===== config.mk =====
export PLATFORM = ihp-sg13g2
export DESIGN_NAME = dmem_arbiter
export DESIGN_NICKNAME = d
export VERILOG_FILES = /design/src/rtl/dmem_pkg.sv /design/src/rtl/dmem_rr_arb.sv /design/src/rtl/dmem_arbiter.sv
export SDC_FILE = /design/constraint.sdc
export NUM_CORES = 1
export LEC_CHECK = 0
export BUFFER_PORTS_ARGS = -buffer_cell sg13g2_buf_4
export CORE_MARGIN = 20
export CORE_UTILIZATION = 45
export CTS_BUF_LIST = sg13g2_buf_4
export DETAILED_ROUTE_END_ITERATION = 16
export PLACE_DENSITY = 0.81
export SLEW_MARGIN = 20
export SYNTH_ARGS = -nofsm -noshare
export SYNTH_HDL_FRONTEND = slang
export SYNTH_SLANG_ARGS = --single-unit

===== constraint.sdc =====
create_clock -name clk -period 2.9 [get_ports clk]
set_input_delay 0.29 -clock clk [delete_from_list [all_inputs] [get_ports clk]]
set_output_delay 0.29 -clock clk [all_outputs]
set_load 0.05 [all_outputs]

===== src/rtl/dmem_pkg.sv =====
// -----------------------------------------------------------------------------
// dmem_pkg
// Shared types and helpers for the data-memory arbiter slice.
//   size_t          : access size encoding used by both requesters
//   MEM_TOP_DEFAULT : highest valid byte address of the data RAM
//   size_bytes()    : number of bytes touched by an access of a given size
// -----------------------------------------------------------------------------
package dmem_pkg;

  typedef enum logic [1:0] {
    SZ_BYTE = 2'b00,
    SZ_HALF = 2'b01,
    SZ_WORD = 2'b10,
    SZ_ILL  = 2'b11
  } size_t;

  localparam logic [31:0] MEM_TOP_DEFAULT = 32'h0001_FFFF;

  // Illegal size is reported as 4 bytes; it is flagged as an error anyway,
  // so the value only has to keep the bounds arithmetic well defined.
  function automatic logic [2:0] size_bytes(input size_t sz);
    logic [2:0] n;
    case (sz)
      SZ_BYTE: n = 3'd1;
      SZ_HALF: n = 3'd2;
      SZ_WORD: n = 3'd4;
      default: n = 3'd4;
    endcase
    return n;
  endfunction

endpackage


===== src/rtl/dmem_rr_arb.sv =====
// -----------------------------------------------------------------------------
// dmem_rr_arb
// Two-way round-robin arbiter with a bounded burst lock for requester 1.
// Ports:
//   clk, rst   : clock, synchronous active-high reset
//   req[1:0]   : request per requester
//   lock[1:0]  : burst lock, only bit 1 is honoured
//   gnt[1:0]   : one-hot (or zero) combinational grant, forced to zero in reset
// -----------------------------------------------------------------------------
module dmem_rr_arb
  import dmem_pkg::*;
#(
  parameter int MAX_BURST = 4
) (
  input  logic       clk,
  input  logic       rst,
  input  logic [1:0] req,
  input  logic [1:0] lock,
  output logic [1:0] gnt
);

  localparam int CNT_W = $clog2(MAX_BURST + 1);
  localparam logic [CNT_W-1:0] MAX_CNT = CNT_W'(MAX_BURST);

  logic             last_owner_r;
  logic             locked_r;
  logic [CNT_W-1:0] burst_cnt_r;
  logic [1:0]       gnt_s;
  logic             unused_lock_s;

  assign unused_lock_s = lock[0];

  // Grant selection: single requester wins, ties go round-robin unless
  // requester 1 holds a lock, which is broken once the burst budget is spent.
  always_comb begin
    gnt_s = 2'b00;
    if (rst) begin
      gnt_s = 2'b00;
    end else begin
      case (req)
        2'b01: gnt_s = 2'b01;
        2'b10: gnt_s = 2'b10;
        2'b11: begin
          if (locked_r && lock[1]) begin
            if (burst_cnt_r < MAX_CNT) begin
              gnt_s = 2'b10;
            end else begin
              gnt_s = 2'b01;
            end
          end else if (last_owner_r) begin
            gnt_s = 2'b01;
          end else begin
            gnt_s = 2'b10;
          end
        end
        default: gnt_s = 2'b00;
      endcase
    end
  end

  assign gnt = gnt_s;

  // Arbitration state: last owner, lock flag and burst counter. The counter
  // only advances while requester 0 is actually waiting.
  always_ff @(posedge clk) begin
    if (rst) begin
      last_owner_r <= 1'b1;
      locked_r     <= 1'b0;
      burst_cnt_r  <= {CNT_W{1'b0}};
    end else if (gnt_s[1]) begin
      last_owner_r <= 1'b1;
      if (lock[1]) begin
        locked_r <= 1'b1;
        if (req[0] && (burst_cnt_r < MAX_CNT)) begin
          burst_cnt_r <= burst_cnt_r + CNT_W'(1);
        end else begin
          burst_cnt_r <= burst_cnt_r;
        end
      end else begin
        locked_r    <= 1'b0;
        burst_cnt_r <= {CNT_W{1'b0}};
      end
    end else if (gnt_s[0]) begin
      last_owner_r <= 1'b0;
      locked_r     <= 1'b0;
      burst_cnt_r  <= {CNT_W{1'b0}};
    end else begin
      last_owner_r <= last_owner_r;
      locked_r     <= 1'b0;
      burst_cnt_r  <= {CNT_W{1'b0}};
    end
  end

endmodule


===== src/rtl/dmem_arbiter.sv =====
// -----------------------------------------------------------------------------
// dmem_arbiter
// Shares one byte-addressable data RAM port between the CPU load/store unit
// (requester 0) and the DMA/loader (requester 1).
// Ports:
//   clk, rst          : clock, synchronous active-high reset
//   req_i/lock_i/we_i : per-requester request, burst lock (bit 1 only), store
//   size_i/addr_i/wdata_i : per-requester access size, byte address, store data
//   gnt_o             : combinational one-hot grant; access happens that cycle
//   rvalid_o/rdata_o  : registered load response, one cycle after the grant
//   err_o             : grant-cycle pulse for illegal size or out-of-range access
//   ram_a/ram_wd/ram_sw/ram_sh/ram_sb : RAM address, write data, store strobes
//   ram_rd            : combinational RAM read data
// -----------------------------------------------------------------------------
module dmem_arbiter
  import dmem_pkg::*;
#(
  parameter int                        ADDRESS_LENGTH = 32,
  parameter logic [ADDRESS_LENGTH-1:0] MEM_TOP        = ADDRESS_LENGTH'(MEM_TOP_DEFAULT),
  parameter int                        MAX_BURST      = 4
) (
  input  logic                           clk,
  input  logic                           rst,
  input  logic [1:0]                     req_i,
  input  logic [1:0]                     lock_i,
  input  logic [1:0]                     we_i,
  input  logic [1:0][1:0]                size_i,
  input  logic [1:0][ADDRESS_LENGTH-1:0] addr_i,
  input  logic [1:0][ADDRESS_LENGTH-1:0] wdata_i,
  output logic [1:0]                     gnt_o,
  output logic [1:0]                     rvalid_o,
  output logic [ADDRESS_LENGTH-1:0]      rdata_o,
  output logic [1:0]                     err_o,
  output logic [ADDRESS_LENGTH-1:0]      ram_a,
  output logic [ADDRESS_LENGTH-1:0]      ram_wd,
  output logic                           ram_sw,
  output logic                           ram_sh,
  output logic                           ram_sb,
  input  logic [ADDRESS_LENGTH-1:0]      ram_rd
);

  localparam int AW1 = ADDRESS_LENGTH + 1;

  logic [1:0]                gnt_s;
  logic                      any_s;
  logic                      we_s;
  size_t                     size_s;
  logic [ADDRESS_LENGTH-1:0] addr_s;
  logic [ADDRESS_LENGTH-1:0] wdata_s;
  logic [AW1-1:0]            last_byte_s;
  logic                      err_s;
  logic                      store_ok_s;
  logic [1:0]                rvalid_r;
  logic [ADDRESS_LENGTH-1:0] rdata_r;

  dmem_rr_arb #(
    .MAX_BURST (MAX_BURST)
  ) u_arb (
    .clk  (clk),
    .rst  (rst),
    .req  (req_i),
    .lock (lock_i),
    .gnt  (gnt_s)
  );

  assign any_s = |gnt_s;

  // Winner operand mux; requester 0 fields are used when nobody is granted,
  // which is harmless because every consumer is qualified by any_s.
  always_comb begin
    if (gnt_s[1]) begin
      we_s    = we_i[1];
      size_s  = size_t'(size_i[1]);
      addr_s  = addr_i[1];
      wdata_s = wdata_i[1];
    end else begin
      we_s    = we_i[0];
      size_s  = size_t'(size_i[0]);
      addr_s  = addr_i[0];
      wdata_s = wdata_i[0];
    end
  end

  // Bounds check in one extra bit so an access wrapping past the top of the
  // address space is seen as out of range rather than as a small address.
  assign last_byte_s = {1'b0, addr_s} + AW1'(size_bytes(size_s)) - AW1'(1);
  assign err_s       = any_s && ((size_s == SZ_ILL) || (last_byte_s > {1'b0, MEM_TOP}));
  assign store_ok_s  = any_s && we_s && !err_s;
  assign err_o       = gnt_s & {2{err_s}};
  assign gnt_o       = gnt_s;

  // RAM address/data: winner's operands during a grant, zero when idle.
  always_comb begin
    if (any_s) begin
      ram_a  = addr_s;
      ram_wd = wdata_s;
    end else begin
      ram_a  = {ADDRESS_LENGTH{1'b0}};
      ram_wd = {ADDRESS_LENGTH{1'b0}};
    end
  end

  // Store strobes: exactly one for a legal store, none otherwise.
  always_comb begin
    ram_sw = 1'b0;
    ram_sh = 1'b0;
    ram_sb = 1'b0;
    case (size_s)
      SZ_BYTE: ram_sb = store_ok_s;
      SZ_HALF: ram_sh = store_ok_s;
      SZ_WORD: ram_sw = store_ok_s;
      default: begin
        ram_sw = 1'b0;
        ram_sh = 1'b0;
        ram_sb = 1'b0;
      end
    endcase
  end

  // Load response register: capture RAM data (or zero on error) at the end
  // of a load's grant cycle; rdata holds between loads.
  always_ff @(posedge clk) begin
    if (rst) begin
      rvalid_r <= 2'b00;
      rdata_r  <= {ADDRESS_LENGTH{1'b0}};
    end else if (any_s && !we_s) begin
      rvalid_r <= gnt_s;
      rdata_r  <= err_s ? {ADDRESS_LENGTH{1'b0}} : ram_rd;
    end else begin
      rvalid_r <= 2'b00;
      rdata_r  <= rdata_r;
    end
  end

  // A response still pending when reset arrives is dropped immediately.
  assign rvalid_o = rvalid_r & {2{~rst}};
  assign rdata_o  = rdata_r;

endmodule


===== ihp-sg13g2_excerpts/config.mk =====
# From ihp-sg13g2/config.mk (excerpt)
# A value set with ?= is a default, which the design's own settings replace.
export DONT_USE_CELLS += \
sg13g2_lgcp_1 \
sg13g2_sighold \
sg13g2_slgcp_1 \
sg13g2_dfrbp_2
export CORE_MARGIN ?= 17.5
export PLACE_DENSITY ?= 0.65
export MIN_ROUTING_LAYER    ?= Metal2
export MAX_ROUTING_LAYER    ?= Metal5

===== ihp-sg13g2_excerpts/tech.lef =====
# From ihp-sg13g2/lef/sg13g2_tech.lef (excerpt)
LAYER Metal1
  TYPE ROUTING ;
  DIRECTION HORIZONTAL ;
  PITCH 0.42 ;
  WIDTH 0.16 ;
END Metal1
LAYER Metal2
  TYPE ROUTING ;
  DIRECTION VERTICAL ;
  PITCH 0.48 ;
  WIDTH 0.20 ;
END Metal2
LAYER Metal3
  TYPE ROUTING ;
  DIRECTION HORIZONTAL ;
  PITCH 0.42 ;
  WIDTH 0.20 ;
END Metal3
LAYER Metal4
  TYPE ROUTING ;
  DIRECTION VERTICAL ;
  PITCH 0.48 ;
  WIDTH 0.20 ;
END Metal4
LAYER Metal5
  TYPE ROUTING ;
  DIRECTION HORIZONTAL ;
  PITCH 0.42 ;
  WIDTH 0.20 ;
END Metal5
# From ihp-sg13g2/lef/sg13g2_stdcell.lef (excerpt)
SITE CoreSite
  CLASS CORE ;
  SIZE 0.48 BY 3.78 ;
END CoreSite

===== ihp-sg13g2_excerpts/setRC.tcl =====
# From ihp-sg13g2/setRC.tcl (excerpt)
# Resistance in kohm and capacitance in pF, per um of wire. Final timing uses extracted values instead.
set_layer_rc -layer Metal2 -resistance 2.53519E-03 -capacitance 1.69121E-04
set_layer_rc -layer Metal3 -resistance 1.54329E-03 -capacitance 1.82832E-04
set_layer_rc -layer Metal4 -resistance 6.31424E-04 -capacitance 1.66454E-04
set_layer_rc -layer Metal5 -resistance 6.84051E-04 -capacitance 8.57431E-05
set_wire_rc -signal -resistance 2.07259E-03 -capacitance 1.73072E-04
set_wire_rc -clock -resistance 2.48603E-03 -capacitance 1.44812E-04

===== ihp-sg13g2_excerpts/cells.lib =====
/* Parts of the Liberty data used for synthesis and timing (excerpt, values as in the source).
   Cells: for some kinds of gate, the type with the most instances after synthesis of the first run.
   It also covers part of the worst setup path after synthesis of the first run. Some of that path's
   arcs have their delay table, in full. Of an arc's conditions, only those that set its delay on
   the path are kept. Other cells, attributes and tables are omitted. */
/* ihp-sg13g2/lib/sg13g2_stdcell_typ_1p20V_25C.lib */
library (sg13g2_stdcell_typ_1p20V_25C) {
  delay_model : table_lookup;
  capacitive_load_unit (1,pf);
  leakage_power_unit : "1pW";
  time_unit : "1ns";
  voltage_unit : "1V";
  nom_temperature : 25;
  nom_voltage : 1.2;
  operating_conditions (sg13g2_stdcell_typ_1p20V_25C) {
    process : 1;
    temperature : 25;
    voltage : 1.2;
  }
  lu_table_template (TIMING_DELAY_7x7ds1) {
    variable_1 : input_net_transition;
    variable_2 : total_output_net_capacitance;
  }
  cell (sg13g2_a22oi_1) {
    area : 10.8486;
    cell_leakage_power : 138.865;
    pin (Y) {
      direction : "output";
      function : "!((A1*A2)+(B1*B2))";
      max_capacitance : 0.3;
      timing () {
        related_pin : "B1";
        timing_sense : negative_unate;
        timing_type : combinational;
        when : "(A1 * !A2)";
        cell_rise (TIMING_DELAY_7x7ds1) {
          index_1 ("0.0186, 0.0966, 0.174, 0.3294, 0.6408, 1.263, 2.5074");
          index_2 ("0.001, 0.0234, 0.039, 0.0648, 0.108, 0.18, 0.3");
          values ( \
            "0.0570122, 0.189285, 0.279486, 0.428416, 0.677611, 1.09264, 1.78424", \
            "0.0875936, 0.225227, 0.315707, 0.46484, 0.714441, 1.12967, 1.82213", \
            "0.108453, 0.259634, 0.350844, 0.499918, 0.749359, 1.16515, 1.85599", \
            "0.1374, 0.321113, 0.41991, 0.572738, 0.822456, 1.23777, 1.92887", \
            "0.176961, 0.416226, 0.535882, 0.70812, 0.969771, 1.38781, 2.07851", \
            "0.227735, 0.547114, 0.701041, 0.916426, 1.22169, 1.67299, 2.37297", \
            "0.292571, 0.718108, 0.926576, 1.20906, 1.60081, 2.14383, 2.92616" \
          );
        }
      }
    }
    pin (A1) {
      direction : "input";
      capacitance : 0.00310361;
    }
    pin (A2) {
      direction : "input";
      capacitance : 0.00309569;
    }
    pin (B1) {
      direction : "input";
      capacitance : 0.00303787;
    }
    pin (B2) {
      direction : "input";
      capacitance : 0.00301539;
    }
  }
  cell (sg13g2_buf_1) {
    area : 7.2576;
    cell_leakage_power : 110.317;
    pin (X) {
      direction : "output";
      function : "A";
      max_capacitance : 0.3;
    }
    pin (A) {
      direction : "input";
      capacitance : 0.00226339;
    }
  }
  cell (sg13g2_buf_4) {
    area : 14.5152;
    pin (X) {
      direction : "output";
      function : "A";
      max_capacitance : 1.2;
      timing () {
        related_pin : "A";
        timing_sense : positive_unate;
        timing_type : combinational;
        cell_fall (TIMING_DELAY_7x7ds1) {
          index_1 ("0.0186, 0.0966, 0.174, 0.3294, 0.6408, 1.263, 2.5074");
          index_2 ("0.001, 0.0936, 0.156, 0.2592, 0.432, 0.72, 1.2");
          values ( \
            "0.0624446, 0.126646, 0.162059, 0.219971, 0.3164, 0.47678, 0.744084", \
            "0.0998451, 0.165055, 0.200625, 0.258456, 0.354944, 0.515315, 0.782426", \
            "0.124525, 0.191821, 0.227359, 0.285247, 0.381483, 0.541902, 0.809068", \
            "0.159644, 0.231784, 0.267445, 0.325087, 0.421314, 0.581694, 0.848629", \
            "0.206049, 0.287523, 0.324136, 0.381138, 0.476863, 0.636349, 0.903047", \
            "0.260422, 0.356317, 0.393672, 0.451581, 0.546171, 0.704788, 0.970741", \
            "0.316414, 0.433542, 0.476436, 0.536923, 0.632485, 0.792146, 1.05667" \
          );
        }
      }
    }
    pin (A) {
      direction : "input";
      capacitance : 0.00370215;
    }
  }
  cell (sg13g2_inv_1) {
    area : 5.4432;
    cell_leakage_power : 63.0032;
    pin (Y) {
      direction : "output";
      function : "!(A)";
      max_capacitance : 0.3;
    }
    pin (A) {
      direction : "input";
      capacitance : 0.00286745;
    }
  }
  cell (sg13g2_nand3_1) {
    area : 9.072;
    cell_leakage_power : 87.1848;
    pin (Y) {
      direction : "output";
      function : "!(A*B*C)";
      max_capacitance : 0.3;
    }
    pin (A) {
      direction : "input";
      capacitance : 0.00287977;
    }
    pin (B) {
      direction : "input";
      capacitance : 0.00300949;
    }
    pin (C) {
      direction : "input";
      capacitance : 0.00297917;
    }
  }
  cell (sg13g2_o21ai_1) {
    area : 9.072;
    cell_leakage_power : 126.64;
    pin (Y) {
      direction : "output";
      function : "!((A1+A2)*B1)";
      max_capacitance : 0.3;
    }
    pin (A1) {
      direction : "input";
      capacitance : 0.00337155;
    }
    pin (A2) {
      direction : "input";
      capacitance : 0.0033406;
    }
    pin (B1) {
      direction : "input";
      capacitance : 0.00320963;
    }
  }
}

**Word-level counts from Yosys, hierarchy flattened**

Cells that the tools add are included.

- Register bits: 39
- Output and inout bits: 105
- Word-level logic and storage cells: 54

- Add/sub/neg operators: 3
- Order comparisons: 2
- Equal/unequal tests: 6
- Muxes and demuxes: 17
- Bitwise operators: 6
- Reductions and logical operators: 15

Operators with widths:

| kind | count |
|---|---|
| 2-to-1 mux 32 bit | 5 |
| adder 32 x 3 -> 33 bit | 1 |
| > comparator 33 x 17 -> 1 bit, second input constant | 1 |
| subtractor 33 x 1 -> 33 bit, second input constant | 1 |
| 2-to-1 mux 2 bit | 5 |
| equality test 2 bit, second input constant | 4 |
| OR reduction 2 bit | 4 |
| logical AND 1 bit | 6 |
| case mux 2 bit (3 select lines) | 1 |
| case mux 3 bit (2 select lines) | 1 |
| 2-to-1 mux 1 bit | 5 |
| AND 2 bit | 2 |
| equality test 2 x 1 -> 1 bit, second input constant | 2 |
| NOT 1 bit | 4 |
| adder 3 x 1 -> 3 bit, second input constant | 1 |
| less-than comparator 3 bit, second input constant | 1 |
| OR reduction 3 bit | 1 |
| zero test 1 bit | 2 |
| zero test 2 bit | 1 |
| logical OR 1 bit | 1 |

**Depth between registers and ports, before layout**

Gate-level depths: netlist of the first run.

- Depth in word-level cells: 16
- Depth in mapped cells: 15
- Mapped depth without buffers: 10

**By module**

Synthesis of the first run repeated with hierarchy kept, for this count alone.

- Cell total of the unflattened synthesis: 703
- Area total of the unflattened synthesis: 8,379.0 um2

Modules (own cells, without submodules):

| module | times used | cells an instance | area an instance (um2) | seq. area each (um2) |
|---|---|---|---|---|
| dmem_arbiter | 1 | 667 | 7,831.1 | 1,665.6 |
| dmem_rr_arb | 1 | 36 | 547.9 | 244.9 |

**Worst setup path before layout of the first run**

OpenSTA, ideal clock, no wires.

- Path type: input to output
- From: input addr_i[59] (netlist bit)
- To: output ram_sb
- Data arrival time: 2,262 ps
- Path slack: 348 ps
- Cell stages on the path: 12
- Path buffers: 3
- Path through: buf_2 -> buf_4 -> or4_1 -> a22oi_1 -> o21ai_1 -> a221oi_1 -> nand4_1 -> a221oi_1 -> nand4_1 -> or3_1 -> buf_8 -> nor4_1

- Cells in the longest elaborated chain, start to end: 9

RTL lines:

| item | line | RTL |
|---|---|---|
| from (decl) | dmem_arbiter.sv:28 | `input logic [1:0][ADDRESS_LENGTH-1:0] addr_i,` |
| 2-to-1 mux 32 bit | dmem_arbiter.sv:71 | `if (gnt_s[1]) begin` |
| adder 32 x 3 -> 33 bit | dmem_arbiter.sv:86 | `assign last_byte_s = {1'b0, addr_s} + AW1'(size_bytes(size_s)) - AW1'(1);` |
| subtractor 33 x 1 -> 33 bit | dmem_arbiter.sv:86 |  |
| > comparator 33 x 17 -> 1 bit | dmem_arbiter.sv:87 | `assign err_s = any_s && ((size_s == SZ_ILL) \|\| (last_byte_s > {1'b0, MEM_TOP}));` |
| logical OR 1 bit | dmem_arbiter.sv:87 |  |
| logical AND 1 bit | dmem_arbiter.sv:87 |  |
| zero test 1 bit | dmem_arbiter.sv:88 | `assign store_ok_s = any_s && we_s && !err_s;` |
| logical AND 1 bit | dmem_arbiter.sv:88 |  |
| 2-to-1 mux 1 bit | dmem_arbiter.sv:108 | `case (size_s)` |
| to (decl) | dmem_arbiter.sv:38 | `output logic ram_sb,` |

No other way between the ends.

**Worst setup path in the final report of the first run**

- From: register u_arb.locked_r
- To: output ram_sb

- Cells in the longest elaborated chain, start to end: 15
- Elaborated cells between the ends (all ways): 21
- Classes of those cells: 2 x add/sub; 1 x order compare; 2 x eq/ne; 8 x mux; 8 x reduce/logical

RTL lines:

| item | line | RTL |
|---|---|---|
| from (decl) | dmem_rr_arb.sv:26 | `logic locked_r;` |
| from (signal assigned) | dmem_rr_arb.sv:68 | `locked_r <= 1'b0;` |
| from (signal assigned) | dmem_rr_arb.sv:73 | `locked_r <= 1'b1;` |
| from (signal assigned) | dmem_rr_arb.sv:80 | `locked_r <= 1'b0;` |
| logical AND 1 bit (*) | dmem_rr_arb.sv:44 | `if (locked_r && lock[1]) begin` |
| 2-to-1 mux 2 bit (*) | dmem_rr_arb.sv:44 |  |
| case mux 2 bit (3 select lines) (*) | dmem_rr_arb.sv:40 | `case (req)` |
| 2-to-1 mux 2 bit (*) | dmem_rr_arb.sv:37 | `if (rst) begin` |
| 2-to-1 mux 2 bit | dmem_arbiter.sv:71 |  |
| equality test 2 x 1 -> 1 bit or zero test 2 bit (tied branches) | dmem_pkg.sv:23, dmem_arbiter.sv:108 |  |
| case mux 3 bit (2 select lines) | dmem_pkg.sv:23 | `case (sz)` |
| adder 32 x 3 -> 33 bit | dmem_arbiter.sv:86 |  |
| subtractor 33 x 1 -> 33 bit | dmem_arbiter.sv:86 |  |
| > comparator 33 x 17 -> 1 bit | dmem_arbiter.sv:87 |  |
| logical OR 1 bit | dmem_arbiter.sv:87 |  |
| logical AND 1 bit | dmem_arbiter.sv:87 |  |
| zero test 1 bit | dmem_arbiter.sv:88 |  |
| logical AND 1 bit | dmem_arbiter.sv:88 |  |
| 2-to-1 mux 1 bit (*) | dmem_arbiter.sv:108 |  |

Every way passes the cells marked *; elsewhere a longest branch is shown, timed or not.

**The excerpt's cells in the synthesized netlist of the first run**

Cells by type:

| cell type | count | total area (um2) |
|---|---|---|
| inv_1 | 95 | 517.1 |
| a22oi_1 | 83 | 900.4 |
| nand3_1 | 70 | 635.0 |
| o21ai_1 | 66 | 598.8 |
| buf_1 | 41 | 297.6 |
| buf_4 | 23 | 333.8 |
| other types (33) | 433 | 6,257.9 |
| total | 811 | 9,540.6 |

**Cell delays on the worst setup path before layout of the first run**

OpenSTA, ideal clock, no wires.

- Path type: input to output
- Input arrival: 0.2900 ns

Arcs:

| cell type | pins | edges | input transition (ns) | fanout | load (pF) | arc delay (ns) | output arrival (ns) |
|---|---|---|---|---|---|---|---|
| buf_2 | A->X | fall->fall | 0.0000 | 5 | 0.0144 | 0.0703 | 0.3603 |
| buf_4 | A->X | fall->fall | 0.0346 | 10 | 0.0317 | 0.0915 | 0.4518 |
| or4_1 | C->X | fall->fall | 0.0392 | 1 | 0.0029 | 0.1804 | 0.6322 |
| a22oi_1 | B1->Y | fall->rise | 0.0418 | 1 | 0.0033 | 0.0798 | 0.7120 |
| o21ai_1 | B1->Y | rise->fall | 0.0711 | 1 | 0.0028 | 0.0530 | 0.7651 |
| a221oi_1 | C1->Y | fall->rise | 0.0429 | 1 | 0.0031 | 0.0856 | 0.8507 |
| nand4_1 | D->Y | rise->fall | 0.1099 | 1 | 0.0030 | 0.1280 | 0.9787 |
| a221oi_1 | A1->Y | fall->rise | 0.0768 | 1 | 0.0031 | 0.1471 | 1.1258 |
| nand4_1 | D->Y | rise->fall | 0.1097 | 2 | 0.0056 | 0.1495 | 1.2753 |
| or3_1 | A->X | fall->fall | 0.1075 | 1 | 0.0084 | 0.1876 | 1.4629 |
| buf_8 | A->X | fall->fall | 0.0506 | 8 | 0.0662 | 0.1014 | 1.5643 |
| nor4_1 | B->Y | fall->rise | 0.0408 | 1 | 0.0500 | 0.6979 | 2.2622 |

- Data arrival time: 2.2622 ns
- Required time: 2.6100 ns
- Path slack: 0.3478 ns

==> impl_metrics.tcl, run 1 <==
set metrics [dict create \
    synth_cells 811 \
    fin_skew_ps 4.140 \
    max_freq_mhz 366.6 \
    gp_congestion 0.5696 \
    drc 0 \
    period_share 0.9407 \
    finalSetupTns_ps 0 \
    path_cells "and2_2 -> mux2_1 -> nand2_2 -> buf_1 -> buf_1 -> mux2_1 -> nor2b_1 -> a221oi_1 -> and4_1 -> inv_1 -> nor4_1 -> buf_4" \
    drive_above_1_share 0.2626 \
    first_pass_iters 5 \
    yosys_most_used_dff "dfrbpq_1" \
    num_vias 6913 \
    synth.avg_cell_area_um2 11.77 \
    die_h_um 185.6 \
    drv_fanout 0 \
    worst_pin_slew_ps 553.9 \
    rsz0062_at_grt "no" \
    cts_hold_buf 0 \
    ctsResizeCount 0 \
    start_kind "flip-flop" \
    metal4_length_um 1197 \
    tritoncts.num_buffers 9 \
    synth_top_cell_by_area "dfrbpq_1" \
    crit_required_ps 2610 \
    grt_pass1_wl_um 48280 \
    hold_viol_final 0 \
    netlist-cell-type-count 39 \
    p_switching_mw 0.4851 \
    endpoint_kind "primary output" \
    seq_power_share 0.455 \
    hold_path.class "input pin to flip-flop" \
    p_clk_frac 0.148 \
    ys_ff_latch 39 \
    status "complete, no violations" \
    post_cts.repair.setup_buffers 0 \
    die_w_um 185.6 \
    worstPathArrival_ps 2440 \
    dp_slack_ps 260.8 \
    synth_area_leaders "dfrbpq_1, a22oi_1, nand3_1" \
    peakVddDrop_v 0.001758 \
    initial_core_util 0.4692 \
    area_growth_pct 40.99 \
    insertion_delay_ps 220 \
    slowest_stage "and4_1" \
    crit_buf_inv 4 \
    syn_area_mm2 0.009544 \
    ios 277 \
    holdPathStages 2 \
    final_cells 1127 \
    dieArea_mm2 0.03446 \
    synth-seq-area-share 0.2003 \
    slowest_delay_ps 260 \
    dp_hpwl_um 29020 \
    routed.top_layer "Metal5" \
    wl_metal2_um 15260 \
    antenna_cells 0 \
    grt_antenna_before_repair 0 \
    cp_max_fo 8 \
    dp.cells 1117 \
    fin_crit_ps 2728 \
    nNetsFinal 1300 \
    cts_tree "built" \
    clockBufferDepth 2 \
    overflow 0 \
    clock-sinks 39 \
    swShare 0.3026 \
    num-fill-cells 1124 \
    first_global_vias 6667 \
    cellPowerDensity_mw_per_mm2 119.1 \
    grt_max_degree 9 \
    core_region_area_mm2 0.02034 \
    wl_per_cell_um 29.34 \
    crit_family "simple AND/OR/NAND/NOR gates" \
    root_buffer "buf_4" \
    h-tree-depth 3 \
    finalMaxSlewViolations 0 \
    cts.clk_slew.worst_paths_ps 40 \
    portBuffers 275 \
    slew_headroom 0.7791 \
    crit_cells 12 \
    p_comb_frac 0.398 \
    p_leak_nw 519.1 \
    drt-total-wl_um 33060 \
    initialDrtViolationCount 574 \
    vias_per_cell 6.134 \
    dr_wl_metal3_um 16580 \
    crit_type "flip-flop to primary output" \
    p_int_mw 1.117 \
    synth_warnings 1 \
    finalSetupViolCount 0 \
    cap_viol_max_count 0 \
    row_count 37 \
    postRouteAntennaNets 0 \
    grt_use_total 0.1243 \
    ff2ff_path_depth 14 \
    synth_top_cell_area_share 0.2003 \
    taps 0 \
    setup_slack_ps 172.0 \
]
-- metrics by stage --
step           area, um^2  utilization  hold slack [ps]  total power, mW
2_1_floorplan        9820            -            289.0            1.108
6_report            13460       0.6615            219.4            1.603
4_1_cts             13460       0.6615            207.7            1.598
3_3_place_gp        13320       0.6548            274.2            1.362
3_5_place_dp        13320       0.6548            278.7            1.366
5_1_grt             13460       0.6615            189.8            1.669
-- cell families (layout without fill, tap and decap cells) --
family / count (synthesis) / in the layout / synth area share
buffers and inverters: 190 / 468 / 0.1744
xor gates and xnor gates: 18 / 18 / 0.02739
and+or+nand+nor: 336 / 336 / 0.3366
DFF: 39 / 39 / 0.2003
muxes: 16 / 16 / 0.03252
AOI/OAI and AO/OA: 211 / 211 / 0.2281
other: 1 / 39 / 0.0007607
-- cell type report --
cell class	instances	area, um^2	area share
inverter	96	535.2	0.03978
tie	39	283.0	0.02104
timing repair buffer	362	4629	0.3440
clock buffer	9	130.6	0.009709
sequential	39	1911	0.1420
multi-input combinational	581	5962	0.4431
clock inverter	1	5.443	0.0004045
-- final timing paths --
kind	startpoint	to	slack, ps
max	u_arb.locked_r$_SDFF_PP0_	ram_sb	170
max reg2reg	u_arb.locked_r$_SDFF_PP0_	rdata_o[5]$_SDFFE_PP0P_	380
min	we_i[1]	rvalid_r[1]$_SDFF_PP0_	220
min reg2reg	rdata_o[1]$_SDFFE_PP0P_	rdata_o[1]$_SDFFE_PP0P_	290
-- cell usage in the layout, fill, tap and decap left out --
cell type,instances
and2_2,1
nor3_1,23
and2_1,28
o21ai_1,66
nand3_1,70
inv_1,96
nand2_1,62
and3_1,6
inv_8,1
nand3b_1,4
buf_4,284
nand2b_1,3
and4_1,13
nor2b_1,16
xnor2_1,11
a221oi_1,15
nand4_1,23
or3_1,9
a21oi_1,38
a21o_1,9
or4_1,9
nand2_2,1
mux4_1,1
tiehi,39
xor2_1,7
nor4_1,22
mux2_1,15
nor3_2,2
or4_2,1
dfrbpq_1,39
or2_1,12
nor4_2,2
nor2_1,28
or3_2,1
buf_1,84
buf_2,3
a22oi_1,83
-- cells in the mapped netlist, types with 2 or more instances --
cell      count
inv_1        95
a221oi_1     15
a21oi_1      38
nor3_2        2
nor2b_1      16
dfrbpq_1     39
buf_2        19
nor2_1       28
mux2_1       15
nand2b_1      3
buf_1        41
nand2_1      62
nor4_1       22
nor4_2        2
nand4_1      23
nor3_1       23
and4_1       13
nand3_1      70
buf_4        23
and3_1        6
xor2_1        7
a22oi_1      83
nand3b_1      4
and2_1       28
or3_1         9
a21o_1        9
buf_8         8
or2_1        12
o21ai_1      66
or4_1         9
xnor2_1      11
buf_16        3
-- power by group through the flow --
stage          Combinational (mW)  Sequential (mW)  Clock [mW]
3_5_place_dp                0.628            0.738           0
6_report                    0.638            0.729       0.237
3_3_place_gp                0.624            0.738           0
5_1_grt                     0.680            0.728       0.262
4_1_cts                     0.630            0.729       0.239
2_1_floorplan               0.370            0.737           0
-- routing by layer --
metal | up-vias | GRT usage
Metal3 | 233 | 0.2118
Metal2 | 3184 | 0.2923
Metal1 | 3494 | -
Metal4 | 2 | 0.001708
Metal5 | - | 0
-- registers in the layout, indices dropped and copies added (netlist names) --
name,cells
u_arb.last_owner_r,1
u_arb.burst_cnt_r,3
rdata_o,32
rvalid_r,2
u_arb.locked_r,1
Power figures use the tool's default switching activity.
==> run 2: changes to the inputs <==
--- a/config.mk
+++ b/config.mk
@@ -7,10 +7,10 @@
 export LEC_CHECK = 0
 export BUFFER_PORTS_ARGS = -buffer_cell sg13g2_buf_4
 export CORE_MARGIN = 20
-export CORE_UTILIZATION = 45
+export CORE_UTILIZATION = 55
 export CTS_BUF_LIST = sg13g2_buf_4
 export DETAILED_ROUTE_END_ITERATION = 16
-export PLACE_DENSITY = 0.81
+export PLACE_DENSITY = 0.95
 export SLEW_MARGIN = 20
 export SYNTH_ARGS = -nofsm -noshare
 export SYNTH_HDL_FRONTEND = slang
==> impl_metrics.tcl, run 2 (synthesis gave the netlist of run 1 again) <==
set metrics [dict create \
    gp_congestion 0.5751 \
    final_common_cell "buf_4" \
    layout_common_cells "buf_4, inv_1, a22oi_1, buf_1, nand3_1" \
    peakVddDrop_v 0.003563 \
    fin_skew_ps 7.600 \
    rr_endpoint "rdata_o[3]$_SDFFE_PP0P_" \
    num_vias 7375 \
    crit_required_ps 2610 \
    cellPowerDensity_mw_per_mm2 120.2 \
    worstPathArrival_ps 2430 \
    dp.cells 1116 \
    setup_slack_ps 181.0 \
    crit_type "flip-flop to primary output" \
    finalSetupViolCount 0 \
    wl_per_cell_um 30.18 \
    hold_path.class "input pin to flip-flop" \
    core_region_area_mm2 0.01690 \
    cp_max_fo 8 \
    tritoncts.num_buffers 9 \
    root_buffer "buf_4" \
    overflow 0 \
    cts.clk_slew.worst_paths_ps 40 \
    drv_fanout 0 \
    endpoint_kind "primary output" \
    clockBufferDepth 2 \
    grt_antenna_before_repair 0 \
    cts_hold_buf 0 \
    drive_above_1_share 0.2647 \
    cap_viol_max_count 0 \
    path_cells "and2_2 -> mux2_1 -> nand2_2 -> buf_4 -> buf_8 -> buf_1 -> nand2_1 -> a21o_1 -> a221oi_1 -> nand4_1 -> or3_1 -> nor4_1 -> buf_4" \
    slew_headroom 0.8381 \
    min-delay-start "we_i[1]" \
    worst_pin_slew_ps 405.9 \
    hold_viol_final 0 \
    post_cts.repair.setup_buffers 0 \
    finalSetupTns_ps 0 \
    h-tree-depth 3 \
    grt_use_total 0.1493 \
    die_h_um 171.7 \
    first_global_vias 6730 \
    final_cells 1126 \
    row_count 34 \
    nNetsFinal 1299 \
    ctsResizeCount 0 \
    dp_slack_ps 256.9 \
    cts_tree "built" \
    ios 277 \
    dieArea_mm2 0.02949 \
    grt_max_degree 9 \
    antenna_cells 0 \
    max_freq_mhz 367.8 \
    r2r_setup_slack_ps 330 \
    largest_register_ffs 32 \
    reg2reg_from "u_arb.locked_r$_SDFF_PP0_" \
    postRouteAntennaNets 0 \
    start_kind "flip-flop" \
    dp_hpwl_um 29150 \
    grt_pass1_wl_um 49320 \
    finalMaxSlewViolations 0 \
    period_share 0.9376 \
    taps 0 \
    cpMostUsedCell "buf_4" \
    slowest_stage "or3_1" \
    portBuffers 275 \
    ff2ff_path_depth 14 \
    worstHoldEndpoint "rvalid_r[1]$_SDFF_PP0_" \
    initial_core_util 0.5646 \
    drc 0 \
    area_growth_pct 41.16 \
    drt-total-wl_um 33980 \
    finalPower_mw 1.620 \
    status "complete, no violations" \
    die_w_um 171.7 \
    fin_crit_ps 2719 \
    clock-sinks 39 \
    holdPathStages 2 \
    p_leak_nw 329.5 \
    slowest_delay_ps 290 \
    vias_per_cell 6.550 \
    rsz0062_at_grt "no" \
    initialDrtViolationCount 686 \
    insertion_delay_ps 230 \
    first_pass_iters 5 \
]
-- run 2: changes by cell type in the layout (fill, tap and decap cells not counted) --
cell   previous run  this run
buf_1            84        81
buf_4           284       285
buf_8             0         1
-- run 2: worst max-delay path: cells and delay by family, from the launching register on --
kind,cells,cell delay (ps)
simple gates,6,1040
compound gates,2,220
mux,1,190
buf+inv,4,560
flops,1,190
-- run 2: layer usage --
| metal | vias up | routed length, um | global-route usage |
|---|---|---|---|
| Metal5 | - | 121 | 0 |
| Metal4 | 11 | 2551 | 0.007037 |
| Metal3 | 501 | 15520 | 0.2294 |
| Metal2 | 3366 | 15790 | 0.3787 |
| Metal1 | 3497 | - | - |
-- run 2: how the worst max path moves through the flow --
stage	cells after the start	endpoint	slack (ps)	from
2_1_floorplan	12	ram_sb	350	addr_i[59]
3_3_place_gp	15	rdata_o[3]$_SDFFE_PP0P_	340	lock_i[1]
6_report	13	ram_sb	180	u_arb.locked_r$_SDFF_PP0_
4_1_cts	13	ram_sb	180	u_arb.locked_r$_SDFF_PP0_
3_5_place_dp	15	rdata_o[3]$_SDFFE_PP0P_	260	lock_i[1]
5_1_grt	13	ram_sb	7	u_arb.locked_r$_SDFF_PP0_
-- run 2: metrics by stage --
| stage | utilization | hold slack [ps] | area, um^2 |
|---|---|---|---|
| floorplan | - | 289.0 | 9820 |
| global placement | 0.7890 | 273.5 | 13340 |
| detailed placement | 0.7890 | 280.7 | 13340 |
| CTS | 0.7970 | 204.5 | 13470 |
| global route | 0.7970 | 191.2 | 13470 |
| finish | 0.7970 | 214.8 | 13470 |
-- run 2: final cells by class --
| cell class | count | area (um^2) |
|---|---|---|
| timing repair buffer | 361 | 4645 |
| clock buffer | 9 | 130.6 |
| clock inverter | 1 | 5.443 |
| inverter | 96 | 535.2 |
| sequential | 39 | 1911 |
| tie | 39 | 283.0 |
| fill | 740 | 3431 |
| multi-input combinational | 581 | 5962 |
-- run 2: report_power, final --
| part | total, mW | internal, mW | switching, mW |
|---|---|---|---|
| clock network | 0.245 | 0.115 | 0.130 |
| registers | 0.728 | 0.727 | 0.000923 |
| logic | 0.646 | 0.277 | 0.369 |
| total | 1.62 | 1.12 | 0.500 |
